File: src/rtl/inv_mix_columns_seq.sv
// inv_mix_columns_seq
// Column-serial AES-128 InvMixColumns stage for the decryption datapath.
// A 128-bit state is latched on the input handshake and transformed in place
// COLS_PER_CYCLE columns per clock. The finished block is presented on a
// registered valid/ready output. The output handshake and the next input
// handshake may complete on the same edge, so a held-ready consumer sees one
// block every 4/COLS_PER_CYCLE+1 cycles.
// Byte layout: column c occupies bits [127-32c -: 32], and row 0 is the MSB
// byte of each column.
module inv_mix_columns_seq #(
    parameter int COLS_PER_CYCLE = 1
) (
    input  logic         clk,
    input  logic         rst_n,
    input  logic [127:0] IN_DATA,
    input  logic         IN_VALID,
    output logic         IN_READY,
    output logic [127:0] OUT_DATA,
    output logic         OUT_VALID,
    input  logic         OUT_READY
);

    // Only 1, 2 or 4 columns per cycle divide the 4-column state evenly.
    generate
        if (!((COLS_PER_CYCLE == 1) || (COLS_PER_CYCLE == 2) || (COLS_PER_CYCLE == 4))) begin : g_bad_cols
            $error("inv_mix_columns_seq: COLS_PER_CYCLE must be 1, 2 or 4");
        end
    endgenerate

    // The counter value of the final column group, and the per-cycle counter step.
    // For the 4-column case the step is never used, because every cycle is the final group.
    localparam logic [1:0] LAST_CNT = 2'(4 - COLS_PER_CYCLE);
    localparam logic [1:0] CNT_STEP = 2'(COLS_PER_CYCLE % 4);

    typedef enum logic [1:0] {
        IDLE = 2'd0,
        BUSY = 2'd1,
        DONE = 2'd2
    } state_t;

    state_t       state_r;
    logic [1:0]   col_cnt_r;
    logic [127:0] work_r;
    logic [127:0] out_data_r;
    logic         out_valid_r;

    logic [127:0] work_next_s;
    logic         last_group_s;
    logic         in_ready_s;

    // GF(2^8) doubling modulo x^8+x^4+x^3+x+1.
    function automatic logic [7:0] xtime(input logic [7:0] v);
        xtime = {v[6:0], 1'b0} ^ (v[7] ? 8'h1b : 8'h00);
    endfunction

    // Multiply by 0x09 = x^3 + 1.
    function automatic logic [7:0] gmul9(input logic [7:0] v);
        logic [7:0] x2;
        logic [7:0] x4;
        logic [7:0] x8;
        x2 = xtime(v);
        x4 = xtime(x2);
        x8 = xtime(x4);
        gmul9 = x8 ^ v;
    endfunction

    // Multiply by 0x0b = x^3 + x + 1.
    function automatic logic [7:0] gmul11(input logic [7:0] v);
        logic [7:0] x2;
        logic [7:0] x4;
        logic [7:0] x8;
        x2 = xtime(v);
        x4 = xtime(x2);
        x8 = xtime(x4);
        gmul11 = x8 ^ x2 ^ v;
    endfunction

    // Multiply by 0x0d = x^3 + x^2 + 1.
    function automatic logic [7:0] gmul13(input logic [7:0] v);
        logic [7:0] x2;
        logic [7:0] x4;
        logic [7:0] x8;
        x2 = xtime(v);
        x4 = xtime(x2);
        x8 = xtime(x4);
        gmul13 = x8 ^ x4 ^ v;
    endfunction

    // Multiply by 0x0e = x^3 + x^2 + x.
    function automatic logic [7:0] gmul14(input logic [7:0] v);
        logic [7:0] x2;
        logic [7:0] x4;
        logic [7:0] x8;
        x2 = xtime(v);
        x4 = xtime(x2);
        x8 = xtime(x4);
        gmul14 = x8 ^ x4 ^ x2;
    endfunction

    // InvMixColumns on one 32-bit column, with row 0 in the MSB byte.
    function automatic logic [31:0] inv_mix_col(input logic [31:0] col);
        logic [7:0] a0;
        logic [7:0] a1;
        logic [7:0] a2;
        logic [7:0] a3;
        logic [7:0] b0;
        logic [7:0] b1;
        logic [7:0] b2;
        logic [7:0] b3;
        a0 = col[31:24];
        a1 = col[23:16];
        a2 = col[15:8];
        a3 = col[7:0];
        b0 = gmul14(a0) ^ gmul11(a1) ^ gmul13(a2) ^ gmul9(a3);
        b1 = gmul9(a0)  ^ gmul14(a1) ^ gmul11(a2) ^ gmul13(a3);
        b2 = gmul13(a0) ^ gmul9(a1)  ^ gmul14(a2) ^ gmul11(a3);
        b3 = gmul11(a0) ^ gmul13(a1) ^ gmul9(a2)  ^ gmul14(a3);
        inv_mix_col = {b0, b1, b2, b3};
    endfunction

    // Next working register: transform the current column group and keep the other columns.
    always_comb begin
        work_next_s = work_r;
        for (int c = 0; c < 4; c++) begin
            if ((c >= int'(col_cnt_r)) && (c < (int'(col_cnt_r) + COLS_PER_CYCLE))) begin
                work_next_s[127-32*c -: 32] = inv_mix_col(work_r[127-32*c -: 32]);
            end else begin
                work_next_s[127-32*c -: 32] = work_r[127-32*c -: 32];
            end
        end
    end

    // The final column group is being transformed this cycle.
    assign last_group_s = (col_cnt_r == LAST_CNT);

    // Accept new input when idle, or when the finished block leaves on this same edge.
    assign in_ready_s = (state_r == IDLE) || ((state_r == DONE) && OUT_READY);

    // Control FSM, working register and registered output stage.
    always_ff @(posedge clk or negedge rst_n) begin
        if (!rst_n) begin
            state_r     <= IDLE;
            col_cnt_r   <= 2'd0;
            work_r      <= 128'd0;
            out_data_r  <= 128'd0;
            out_valid_r <= 1'b0;
        end else begin
            case (state_r)
                IDLE: begin
                    if (IN_VALID) begin
                        work_r    <= IN_DATA;
                        col_cnt_r <= 2'd0;
                        state_r   <= BUSY;
                    end else begin
                        state_r   <= IDLE;
                    end
                end
                BUSY: begin
                    work_r <= work_next_s;
                    if (last_group_s) begin
                        out_data_r  <= work_next_s;
                        out_valid_r <= 1'b1;
                        col_cnt_r   <= 2'd0;
                        state_r     <= DONE;
                    end else begin
                        col_cnt_r   <= col_cnt_r + CNT_STEP;
                        state_r     <= BUSY;
                    end
                end
                DONE: begin
                    if (OUT_READY) begin
                        out_valid_r <= 1'b0;
                        if (IN_VALID) begin
                            work_r    <= IN_DATA;
                            col_cnt_r <= 2'd0;
                            state_r   <= BUSY;
                        end else begin
                            state_r   <= IDLE;
                        end
                    end else begin
                        state_r <= DONE;
                    end
                end
                default: begin
                    out_valid_r <= 1'b0;
                    col_cnt_r   <= 2'd0;
                    state_r     <= IDLE;
                end
            endcase
        end
    end

    assign IN_READY  = in_ready_s;
    assign OUT_DATA  = out_data_r;
    assign OUT_VALID = out_valid_r;

endmodule

File: config.mk
export PLATFORM = asap7
export DESIGN_NAME = inv_mix_columns_seq
export DESIGN_NICKNAME = d
export VERILOG_FILES = /design/src/rtl/inv_mix_columns_seq.sv
export SDC_FILE = /design/constraint.sdc
export NUM_CORES = 1
export LEC_CHECK = 0
export BUFFER_PORTS_ARGS = -buffer_cell BUFx2_ASAP7_75t_R
export CORE_AREA = 1.2 1.2 26.3 45.2
export CORNER = BC
export CTS_BUF_LIST = BUFx8_ASAP7_75t_R BUFx16f_ASAP7_75t_R
export DETAILED_ROUTE_END_ITERATION = 8
export DIE_AREA = 0 0 27.5 46.4
export PLACE_DENSITY = 0.46
export SYNTH_ARGS = -nofsm -noshare
export SYNTH_HDL_FRONTEND = slang
export SYNTH_SLANG_ARGS = --single-unit
File: constraint.sdc
# times in ps, capacitances in fF
create_clock -name clk -period 496 [get_ports clk]
set_input_delay 0 -clock clk [delete_from_list [all_inputs] [get_ports clk]]
set_output_delay 0 -clock clk [all_outputs]
set_load 5 [all_outputs]
Word-level counts from Yosys, hierarchy flattened
Index checks and enable logic that the tools add are counted.

Register bits: 261. Output and inout port bits: 130.

Add/subtract/negate cells: 2. $lt $le $gt $ge: 7. Equality and inequality tests: 5. Muxes and demuxes: 66. Bitwise gates (word level): 193. Reductions and logical operators: 10.

Operators with widths (count): XOR 8 bit (151); one-hot mux 128 bit (3 select lines) (1); XOR 8 x 5 -> 8 bit (41); 2-to-1 mux 128 bit (2); 2-to-1 mux 5 bit (48); 2-to-1 mux 32 bit (4); < comparator 1 x 32 -> 1 bit (first input constant) (1); < comparator 2 x 32 -> 1 bit (first input constant) (1); < comparator 3 x 32 -> 1 bit (first input constant) (1); one-hot mux 2 bit (3 select lines) (2); 2-to-1 mux 2 bit (5); equality test 2 bit (second input constant) (2); >= comparator 1 x 2 -> 1 bit (first input constant) (2); logical AND 1 bit (4); != test 2 bit (second input constant) (2); AND reduction 2 bit (2); adder 2 x 1 -> 3 bit (second input constant) (1); < comparator 2 x 3 -> 1 bit (first input constant) (1); 2-to-1 mux 1 bit (3); one-hot mux 1 bit (3 select lines) (1); AND reduction 3 bit (1); nonzero test 3 bit (1); adder 2 x 1 -> 2 bit (second input constant) (1); equality test 2 x 1 -> 1 bit (second input constant) (1); other kinds (4) (4).

Depth between registers and ports, before layout
Gate-level depths: netlist (run 1).

Depth in word-level cells: 13. Gate-level depth with buffers: 8. Depth with buffers taken out: 7.

Least setup slack after synthesis (run 1)
No wires, ideal clock.

Path kind: register -> register. From: reg work_r[31]. To: reg out_data_r[28], in the netlist OUT_DATA[28]. Library setup time: 14.7 ps. Data arrival time: 221.2 ps. Path slack: 260.1 ps. Stages on the path, launching flop included: 9. Path buffers: 1. Cells stage by stage: DFFASRHQNx1 > BUFx6f > XNOR2x2 > XNOR2x1 > XNOR2x1 > XOR2x2 > XNOR2x2 > XNOR2x1 > OA21x2.

Cells in the longest elaborated chain, start to end: 9.

RTL lines: start: declaration (line 43) `logic [127:0] work_r;`; start signal: assignment (line 159) `work_r <= work_next_s;`; 2-to-1 mux 5 bit (*) (line 53) `xtime = {v[6:0], 1'b0} ^ (v[7] ? 8'h1b : 8'h00);`; XOR 8 x 5 -> 8 bit (*) (line 53); XOR 8 x 5 -> 8 bit (line 53); XOR 8 bit (line 97) `gmul14 = x8 ^ x4 ^ x2;`; XOR 8 bit (*) (line 97); XOR 8 bit (*) (3 in a row) (line 114) `b0 = gmul14(a0) ^ gmul11(a1) ^ gmul13(a2) ^ gmul9(a3);`; 2-to-1 mux 32 bit (*) (line 125) `if ((c >= int'(col_cnt_r)) && (c < (int'(col_cnt_r) + COLS_PER_CYCLE))) begin`; end signal: assignment (line 161) `out_data_r <= work_next_s;`; end: declaration (line 44) `logic [127:0] out_data_r;`.

Mark *: on every way between the ends. The rest lies on a longest branch, timed or not. A chain may end at the register's enable or synchronous reset.

Worst setup path in the final report (run 1)
From: reg state_r[0]. To: reg work_r[16].

Cells in the longest elaborated chain, start to end: 3. Elaborated cells on any way between the ends: 7. Those cells by class: eq/ne (3); mux (1); reduce/logical (3).

RTL lines: start: declaration (line 41) `state_t state_r;`; start signal: assignment (line 142) `state_r <= IDLE;`; start signal: assignment (line 153) `state_r <= BUSY;`; start signal: assignment (line 155) `state_r <= IDLE;`; equality test 2 bit (tied with other cells) (line 148) `case (state_r)`; != test 2 bit (no line) or nonzero test 3 bit (tied branches); AND reduction 2 bit (no line).

Parallel ways exist; a longest one is shown, timed or not.

==> results of run 1 <==
[area by class of cell]
type | count | share of cell area, %
multi-input cells | 1445 | 50.52
clock inverters | 11 | 0.2729
inverters | 252 | 2.715
flip-flops and latches | 261 | 24.37
clock buffers | 17 | 1.343
well taps | 324 | 2.327
repair buffers | 860 | 15.65
tie cells | 261 | 2.812
[metal layers]
layer | global-route usage [%] | part of all wire [%] | vias to the layer above
M5 | 1.741 | 2.6 | 0
M2 | 18.89 | 36 | 13400
M3 | 20.87 | 55 | 1048
M1 | - | - | 8166
M6 | 0 | 0 | 0
M4 | 1.476 | 6.1 | 139
M7 | 0 | 0 | -
[Yosys cell counts (5+ instances only)]
| cell type | instances | area share [%] |
|---|---|---|
| XNOR2x2 | 657 | 32 |
| DFFASRHQNx1 | 261 | 30 |
| INVx1 | 252 | 3.4 |
| XNOR2x1 | 147 | 7.9 |
| AO21x1 | 106 | 2.8 |
| XOR2x2 | 102 | 5.0 |
| BUFx2 | 91 | 2.0 |
| OA21x2 | 84 | 2.6 |
| NAND2x1 | 49 | 1.3 |
| AO22x1 | 46 | 1.8 |
| OR3x1 | 45 | 1.2 |
| AO222x2 | 38 | 2.0 |
| AO32x1 | 31 | 1.1 |
| AND2x2 | 30 | 0.80 |
| AND4x1 | 29 | 0.90 |
| BUFx3 | 28 | 0.75 |
| AND3x1 | 18 | 0.48 |
| BUFx6f | 14 | 0.62 |
| AOI21x1 | 13 | 0.46 |
| AO221x1 | 8 | 0.36 |
| BUFx4f | 8 | 0.29 |
| OAI21x1 | 8 | 0.29 |
| OAI22x1 | 8 | 0.36 |
| NOR2x1 | 7 | 0.19 |
| AOI22x1 | 6 | 0.27 |
| OR2x2 | 5 | 0.13 |
[worst max-delay path by stage]
| stage | start | to | slack [ps] | cells past startpoint |
|---|---|---|---|---|
| detailed placement | state_r[0] | work_r[16] | 172 | 8 |
| global route | state_r[0] | work_r[24] | 126 | 10 |
| finish | state_r[0] | work_r[16] | 136 | 10 |
| floorplan | work_r[31] | OUT_DATA[28] | 260 | 8 |
| global placement | state_r[0] | work_r[16] | 173 | 8 |
| CTS | state_r[0] | work_r[24] | 141 | 10 |
[metrics by stage]
step                hold slack (ps)  utilization [%]
finish                        3.958            37.05
global placement              15.24            32.61
floorplan                    -16.90                -
global route                 0.1960            37.05
detailed placement            15.34            32.61
CTS                          -10.44            37.02
[what timing repair did]
action | in CTS | in global routing
hold buffers | 572 | 4
hold endpoints to repair | 208 | 4
endpoints found under the setup margin | 0 | 0
[state kept, by name, summed over array words and instances (netlist names)]
register,count
OUT_VALID,1
state_r,2
OUT_DATA,128
work_r,128
col_cnt_r,2
[worst max-delay path, delay by kind of cell (launching register included)]
family	cells	cell delay, ps
AND/OR/NAND/NOR	3	104
buffers and inverters	5	141
flip-flops	1	59
AO/OA/AOI/OAI	2	20
[cells by family after synthesis]
| family | share of synthesized area [%] |
|---|---|
| compound gates | 12.52 |
| xor+xnor | 45.08 |
| buf+inv | 7.057 |
| flops | 30.25 |
| other cells | 0.01337 |
| simple gates | 5.073 |
==> run metrics, run 1 <==
clock skew 7.513 ps; first-pass GRT wire length 13,920 um; register area 98.94 sq um; Max Slew Vio Count 0; # setup viols final 0; FFs w/ async S/R, synth 100.0%; CP max stage cell DFFASRHQNx1; die area 1276 sq um; ANT cells 0; Worst-Skew Late Latency 62 ps; most frequent cells in the layout 835 x BUFx2, 657 x XNOR2x2, 261 x DFFASRHQNx1, 261 x TIEHIx1, 252 x INVx1; reg-to-reg slack, setup 136 ps; critical-path cell list INVx1 -> NAND2x2 -> BUFx3 -> NOR2x2 -> BUFx3 -> NAND2x1 -> OAI21x1 -> BUFx2 -> AOI22x1 -> BUFx2; initial cell density of the core 29.84%; first drt pass iteration count 4; Main synth FF type DFFASRHQNx1; Worst Hold End work_r[36]; worst slew pin tran 193.1 ps; Post-Syn Area 327.0 sq um; Post-Syn Instances 2,100; Placed Instances 2,827; DRT M2 WL 3537 um; fmax 2.777 GHz; Hold Path Origin IN_DATA[36]; Avg Cell Area, Syn 0.1557 sq um; final setup TNS 0 ps; # Max-Cap Violations 0; Synth Warn # 1; Core ar. 1096 sq um; Worst Setup Path Type flip-flop to flip-flop; Rel. slew slack 39.65%; Setup WS pre-CTS 172.4 ps; Remaining DRCs 0; I/O Buffers 261; worst r2r src state_r[0]; Multi-input gate area 205.1 sq um; CTS tree built; clk sinks 261; WP data arrival 407 ps; clock root cell BUFx16f; CP max stage delay 59 ps; vias in the first global route 21.35k; crit share post-route 72.61%; GRT Resource Usage Total 8.966%; CTS H-Tree Depth 1; outcome finished clean; Setup crit end kind flip-flop; die width 27.50 um; Via Count 22.76k; post-synthesis sequential area ratio 30.25%; Distinct cells, synth 32; FILL cells 5,244; FP Rows 162; post-route ant nets 0; worst r2r dst work_r[16]; WHS Path Cells 7; share of post-route cells with drive strength above 1 58.26%; Final Instance Count excl. Fillers 3,431; Design Area, Final 406.0 sq um; commonest non-fill, non-tap cell in the layout BUFx2; remaining global-route overflow 0; WL per Instance 2.846 um; RSZ-0062 raised after global routing no; drt initial violations 323; Hold Vio Cnt, Final 0; fin crit period 360.2 ps; largest net degree at the start of global routing 65; Reg clk slew, reported paths 17 ps; Via density 6.633; Final nets 3,229; post-synthesis register bit count 261; Final WS setup 135.8 ps; post-CTS setup buffer count 0; gpl congestion 0.5967; required time of the worst setup path 543 ps; Max Buffers Root-to-Sink 3; routed wl M3 5376 um; M4 WL 599 um; crit start category flip-flop; Die H 46.40 um; Worst R2R Path Depth 10; CP max FO 28; Area Growth Syn to Fin 24.15%; worst hold path class input port to flip-flop; Placed Area 357.4 sq um; Post-Route WL 9766 um; Boundary Pins 262; cts bufs inserted 16; estimated wirelength of the detail-placed design 7530 um
Power of run 1 is not shown: default switching activity piles up to over one toggle a cycle in this logic, so the estimate is an artifact.
==> run 2, diff against run 1 <==
Settings changed: PLACE_DENSITY 0.46 to 0.48.
Clock period 496 ps to 320 ps, I/O delays scaled along.
==> run 2 against run 1 <==
Die area unchanged. First-iteration DRC count down 0.62%. Critical path depth decreased by 1. Count of clock-buffer cells in the layout grew 1. Cell count increased by 0.99%. Sequential cell count did not move. Clock skew decreased by 0.15 ps. Maximum frequency is 19% higher. Highest routed layer unchanged.
==> run metrics, run 2 (synthesis gave the netlist of run 1 again) <==
ANT cells 0 (unchanged); cts bufs inserted 17 (+1); Max Buffers Root-to-Sink 3 (unchanged); CTS tree built; RSZ-0062 raised after global routing no; remaining global-route overflow 0 (unchanged); Remaining DRCs 0 (unchanged); vias in the first global route 21.47k (+0.55%); Reg clk slew, reported paths 21 ps (+4 ps); GRT Resource Usage Total 9.131% (+0.16 points); post-CTS sizing 0; most frequent cells in the layout 841 x BUFx2, 657 x XNOR2x2, 261 x DFFASRHQNx1, 261 x TIEHIx1, 252 x INVx1; estimated wirelength of the detail-placed design 7751 um (+2.9%); CP max FO 46 (+64%); clk sinks 261 (unchanged); Post-Route WL 9953 um (+1.9%); required time of the worst setup path 374 ps (-169 ps); Die H 46.40 um (unchanged); CTS H-Tree Depth 1 (unchanged); Hold Vio Cnt, Final 0 (unchanged); post-route ant nets 0 (unchanged); Area Growth Syn to Fin 25.16%; # setup viols final 0 (unchanged); Via density 6.646 (+0.20%); largest net degree at the start of global routing 60 (-7.7%); Placed Area 360.1 sq um (+0.77%); worst hold path class input port to flip-flop; FP Rows 162 (unchanged); gpl congestion 0.6148 (+3.0%); commonest non-fill, non-tap cell in the layout BUFx2; # Max-Cap Violations 0 (unchanged); die area 1276 sq um (unchanged); crit share post-route 94.73% (+22 points); initial cell density of the core 29.84% (unchanged); Boundary Pins 262 (unchanged); fin crit period 303.1 ps (-57.04 ps); I/O Buffers 261 (unchanged); crit start category flip-flop; Final nets 3,263 (+1.1%); Core ar. 1096 sq um (unchanged); Worst Hold End work_r[7]; fmax 3.299 GHz (+19%); worst slew pin tran 219.7 ps (+26.64 ps); worst r2r src state_r[0]; Rel. slew slack 31.33% (-8.3 points); first-pass GRT wire length 14,150 um (+1.6%); clock skew 7.365 ps (-0.1478 ps); Hold Path Origin IN_DATA[7]; Worst Setup Path Type flip-flop to flip-flop; WP data arrival 357 ps (-51 ps); first drt pass iteration count 4 (unchanged); Worst R2R Path Depth 9 (-1); final setup TNS 0 ps (unchanged); Max Slew Vio Count 0 (unchanged); Via Count 23.03k (+1.2%); outcome finished clean; reg-to-reg slack, setup 17 ps (-119 ps); drt initial violations 321 (-0.62%); share of post-route cells with drive strength above 1 58.71% (+0.45 points); worst hold slack 4.536 ps (+0.5779 ps); Setup crit end kind flip-flop; WHS Path Cells 7 (unchanged); worst r2r dst work_r[117]; die width 27.50 um (unchanged); Worst-Skew Late Latency 62 ps (about the same); clock root cell BUFx16f; WL per Instance 2.872 um (+0.91%); Design Area, Final 409.3 sq um (+0.81%)
-- run 2: cell count changes in the layout (fill, tap and decap cells not counted), sizes merged --
cell  delta
BUF     +34
-- run 2: final cells by class --
class                   instances  area, sq um
tie cells                     261        11.42
multi-input cells            1445        205.1
flip-flops and latches        261        98.94
clock buffers                  18        5.628
inverters                     252        11.02
clock inverters                11        1.225
well taps                     324        9.448
fillers                      5253        686.6
repair buffers                893        66.53
-- run 2: stage by stage --
stage / util (%) / worst slack (ps) / std cells
after CTS: 37.33 / 24.18 / 3462
after global routing: 37.35 / 5.162 / 3465
final: 37.35 / 16.87 / 3465
after detailed placement: 32.86 / 39.68 / 2855
after floorplan: - / 84.14 / 2360
after global placement: 32.86 / 40.44 / 2855
-- run 2: per-layer routing --
| layer | track usage [%] | routed length [um] | part of all wire [%] | up-vias |
|---|---|---|---|---|
| M4 | 1.602 | 660 | 6.6 | 147 |
| M5 | 1.559 | 236 | 2.4 | 0 |
| M3 | 21.82 | 5567 | 56 | 1180 |
| M2 | 18.65 | 3489 | 35 | 13480 |
| M1 | - | - | - | 8227 |
| M6 | 0 | 0 | 0 | 0 |
| M7 | 0 | 0 | 0 | - |
-- run 2: worst max-delay path by stage --
stage | to | start | slack [ps] | cells after the start
floorplan | OUT_DATA[28] | work_r[31] | 84 | 8
global placement | OUT_DATA[28] | work_r[15] | 40 | 7
detailed placement | work_r[12] | work_r[15] | 40 | 7
CTS | work_r[28] | work_r[15] | 24 | 8
global route | work_r[117] | state_r[0] | 5 | 9
finish | work_r[117] | state_r[0] | 17 | 9
-- run 2: what timing repair did --
| action | in CTS | in global routing |
|---|---|---|
| setup buffers | 0 | 0 |
| hold buffers | 578 | 3 |
| hold endpoints to repair | 207 | 8 |
| setup endpoints to repair | 0 | 0 |
-- run 2: worst max-delay path: stages (launching register included) --
cell         delay [ps]
DFFASRHQNx1          60
INVx1                24
NAND2x2              26
BUFx6f               27
NOR2x1               32
BUFx3                31
AO22x1               29
BUFx2                13
AO22x2               17
BUFx2                13
Power of run 2 is left out for the same reason.
==> run 3, diff against run 2 <==
Settings changed: CORE_AREA 1.2 1.2 26.3 45.2 to 1.2 1.2 20.7 35.4, DIE_AREA 0 0 27.5 46.4 to 0 0 21.9 36.6, PLACE_DENSITY 0.48 to 0.71.
==> run 3 against run 2 <==
Critical path depth is 2 lower. Worst setup slack worse by 10 ps. Via count is 3.2% higher. Count of clock-buffer cells in the layout stayed put. Register-to-register slack worse by 10 ps. Global-route usage is 4.0 points higher. Non-clock buffer count stayed put. Cell count is 2.2% lower. Hold slack worse by 3.3 ps. Highest routed layer unchanged.
==> run metrics, run 3 (synthesis gave the netlist of run 1 again) <==
outcome finished clean; RSZ-0062 raised after global routing no; # setup viols final 0 (unchanged); crit share post-route 97.90% (+3.2 points); Final WS setup 6.704 ps (-10.17 ps); first-pass GRT wire length 13,170 um (-6.9%); die width 21.90 um (-20%); worst r2r dst work_r[90]; clock skew 8.200 ps (+0.8348 ps); cts bufs inserted 15 (-2); share of post-route cells with drive strength above 1 58.64% (-0.066 points); first drt pass iteration count 4 (unchanged); largest net degree at the start of global routing 56 (-6.7%); Die H 36.60 um (-21%); crit start category flip-flop; WP depth 7 (-2); worst hold path class input port to flip-flop; remaining global-route overflow 0 (unchanged); CP max stage delay 58 ps (-2 ps); Worst-Skew Late Latency 68 ps (+6 ps); Worst Setup Path Type flip-flop to flip-flop; fmax 3.192 GHz (-3.2%); WP data arrival 366 ps (+9 ps); post-route ant nets 0 (unchanged); Boundary Pins 262 (unchanged); critical-path cell list INVx1 -> NAND2x2 -> BUFx3 -> AO22x1 -> BUFx2 -> AO32x1 -> BUFx2; Via density 7.012 (+5.5%); Setup WS pre-CTS 52.53 ps (+12.85 ps); WHS Path Cells 7 (unchanged); Design Area, Final 405.9 sq um (-0.84%); fin crit period 313.3 ps (+10.17 ps); required time of the worst setup path 372 ps (about the same); Rel. slew slack 41.23% (+9.9 points); CP max FO 52 (+13%); estimated wirelength of the detail-placed design 6780 um (-13%); clock root cell BUFx8; Area Growth Syn to Fin 24.11%; vias in the first global route 21.82k (+1.6%); worst slew pin tran 188.1 ps (-31.67 ps); commonest non-fill, non-tap cell in the layout BUFx2; Via Count 23.76k (+3.2%); initial cell density of the core 49.45% (+20 points); die area 801.5 sq um (-37%); final setup TNS 0 ps (unchanged); worst r2r src state_r[0]; post-CTS sizing 0 (unchanged); CP top delay family buffers and inverters; Placed Area 357.2 sq um (-0.81%); Worst R2R Path Depth 7 (-2); Core ar. 661.3 sq um (-40%); Final nets 3,261 (-0.061%); Setup crit end kind flip-flop; Setup crit end work_r[90]; Critical path origin state_r[0]; drt initial violations 465 (+45%); clk sinks 261 (unchanged); I/O Buffers 261 (unchanged); Max Slew Vio Count 0 (unchanged); FILL cells 2,863 (-45%); CP max stage cell DFFASRHQNx1; GRT Resource Usage Total 13.16% (+4.0 points); CTS tree built; gpl congestion 0.6312 (+2.7%); worst hold slack 1.228 ps (-3.308 ps); most frequent cells in the layout 847 x BUFx2, 657 x XNOR2x2, 261 x DFFASRHQNx1, 261 x TIEHIx1, 252 x INVx1; FP Rows 126 (-22%); # Max-Cap Violations 0 (unchanged); CTS H-Tree Depth 1 (unchanged); CP most frequent cell BUFx2; Post-Route WL 9090 um (-8.7%); Remaining DRCs 0 (unchanged); Hold Vio Cnt, Final 0 (unchanged); Reg clk slew, reported paths 16 ps (-5 ps); CP bufs+invs 4 (-1); WL per Instance 2.683 um (-6.6%); Max Buffers Root-to-Sink 3 (unchanged); ANT cells 0 (unchanged); reg-to-reg slack, setup 7 ps (-10 ps)
[run 3: cell types whose count changed in the layout (fill, tap and decap cells not counted), sizes merged]
cell     delta
CKINVDC     +1
INV         -6
[run 3: area by class of cell]
type	instances	area (sq um)	share of cell area (%)
multi-input combinational	1445	205.1	50.53
sequential	261	98.94	24.38
timing repair buffer	893	66.15	16.30
tie	261	11.42	2.813
inverter	252	11.02	2.716
tap	252	7.348	1.810
clock buffer	18	4.899	1.207
clock inverter	6	1.006	0.2479
[run 3: tightest hold or removal path, delay by kind of cell]
family,cells,cell delay [ps]
buffers and inverters,6,66
AO/OA/AOI/OAI,1,11
[run 3: routing by layer]
metal  share of wire [%]  wire length (um)  GRT usage [%]  vias up
M7                     0                 0              0        -
M6                     0                 0              0        0
M5                   3.3               297          2.942        0
M4                    11              1011          2.289      238
M3                    56              5085          31.16     1910
M2                    30              2695          26.73    13390
M1                     -                 -              -     8215
[run 3: worst min-delay path by stage]
stage / from / endpoint
after global placement: rst_n / OUT_DATA[121]
after CTS: IN_DATA[33] / work_r[33]
final: IN_DATA[1] / work_r[1]
after detailed placement: IN_DATA[112] / work_r[112]
after floorplan: rst_n / OUT_DATA[0]
after global routing: IN_DATA[1] / work_r[1]
[run 3: what timing repair did]
item,in CTS,in global routing
setup buffers,0,0
hold endpoints to repair,277,21
hold buffers,561,26
[run 3: per-stage QoR]
step	instances	util (%)
2_1_floorplan	2360	-
3_3_place_gp	2777	54.01
3_5_place_dp	2777	54.01
4_1_cts	3362	61.09
5_1_grt	3388	61.37
6_report	3388	61.37
Power of run 3 is left out for the same reason.
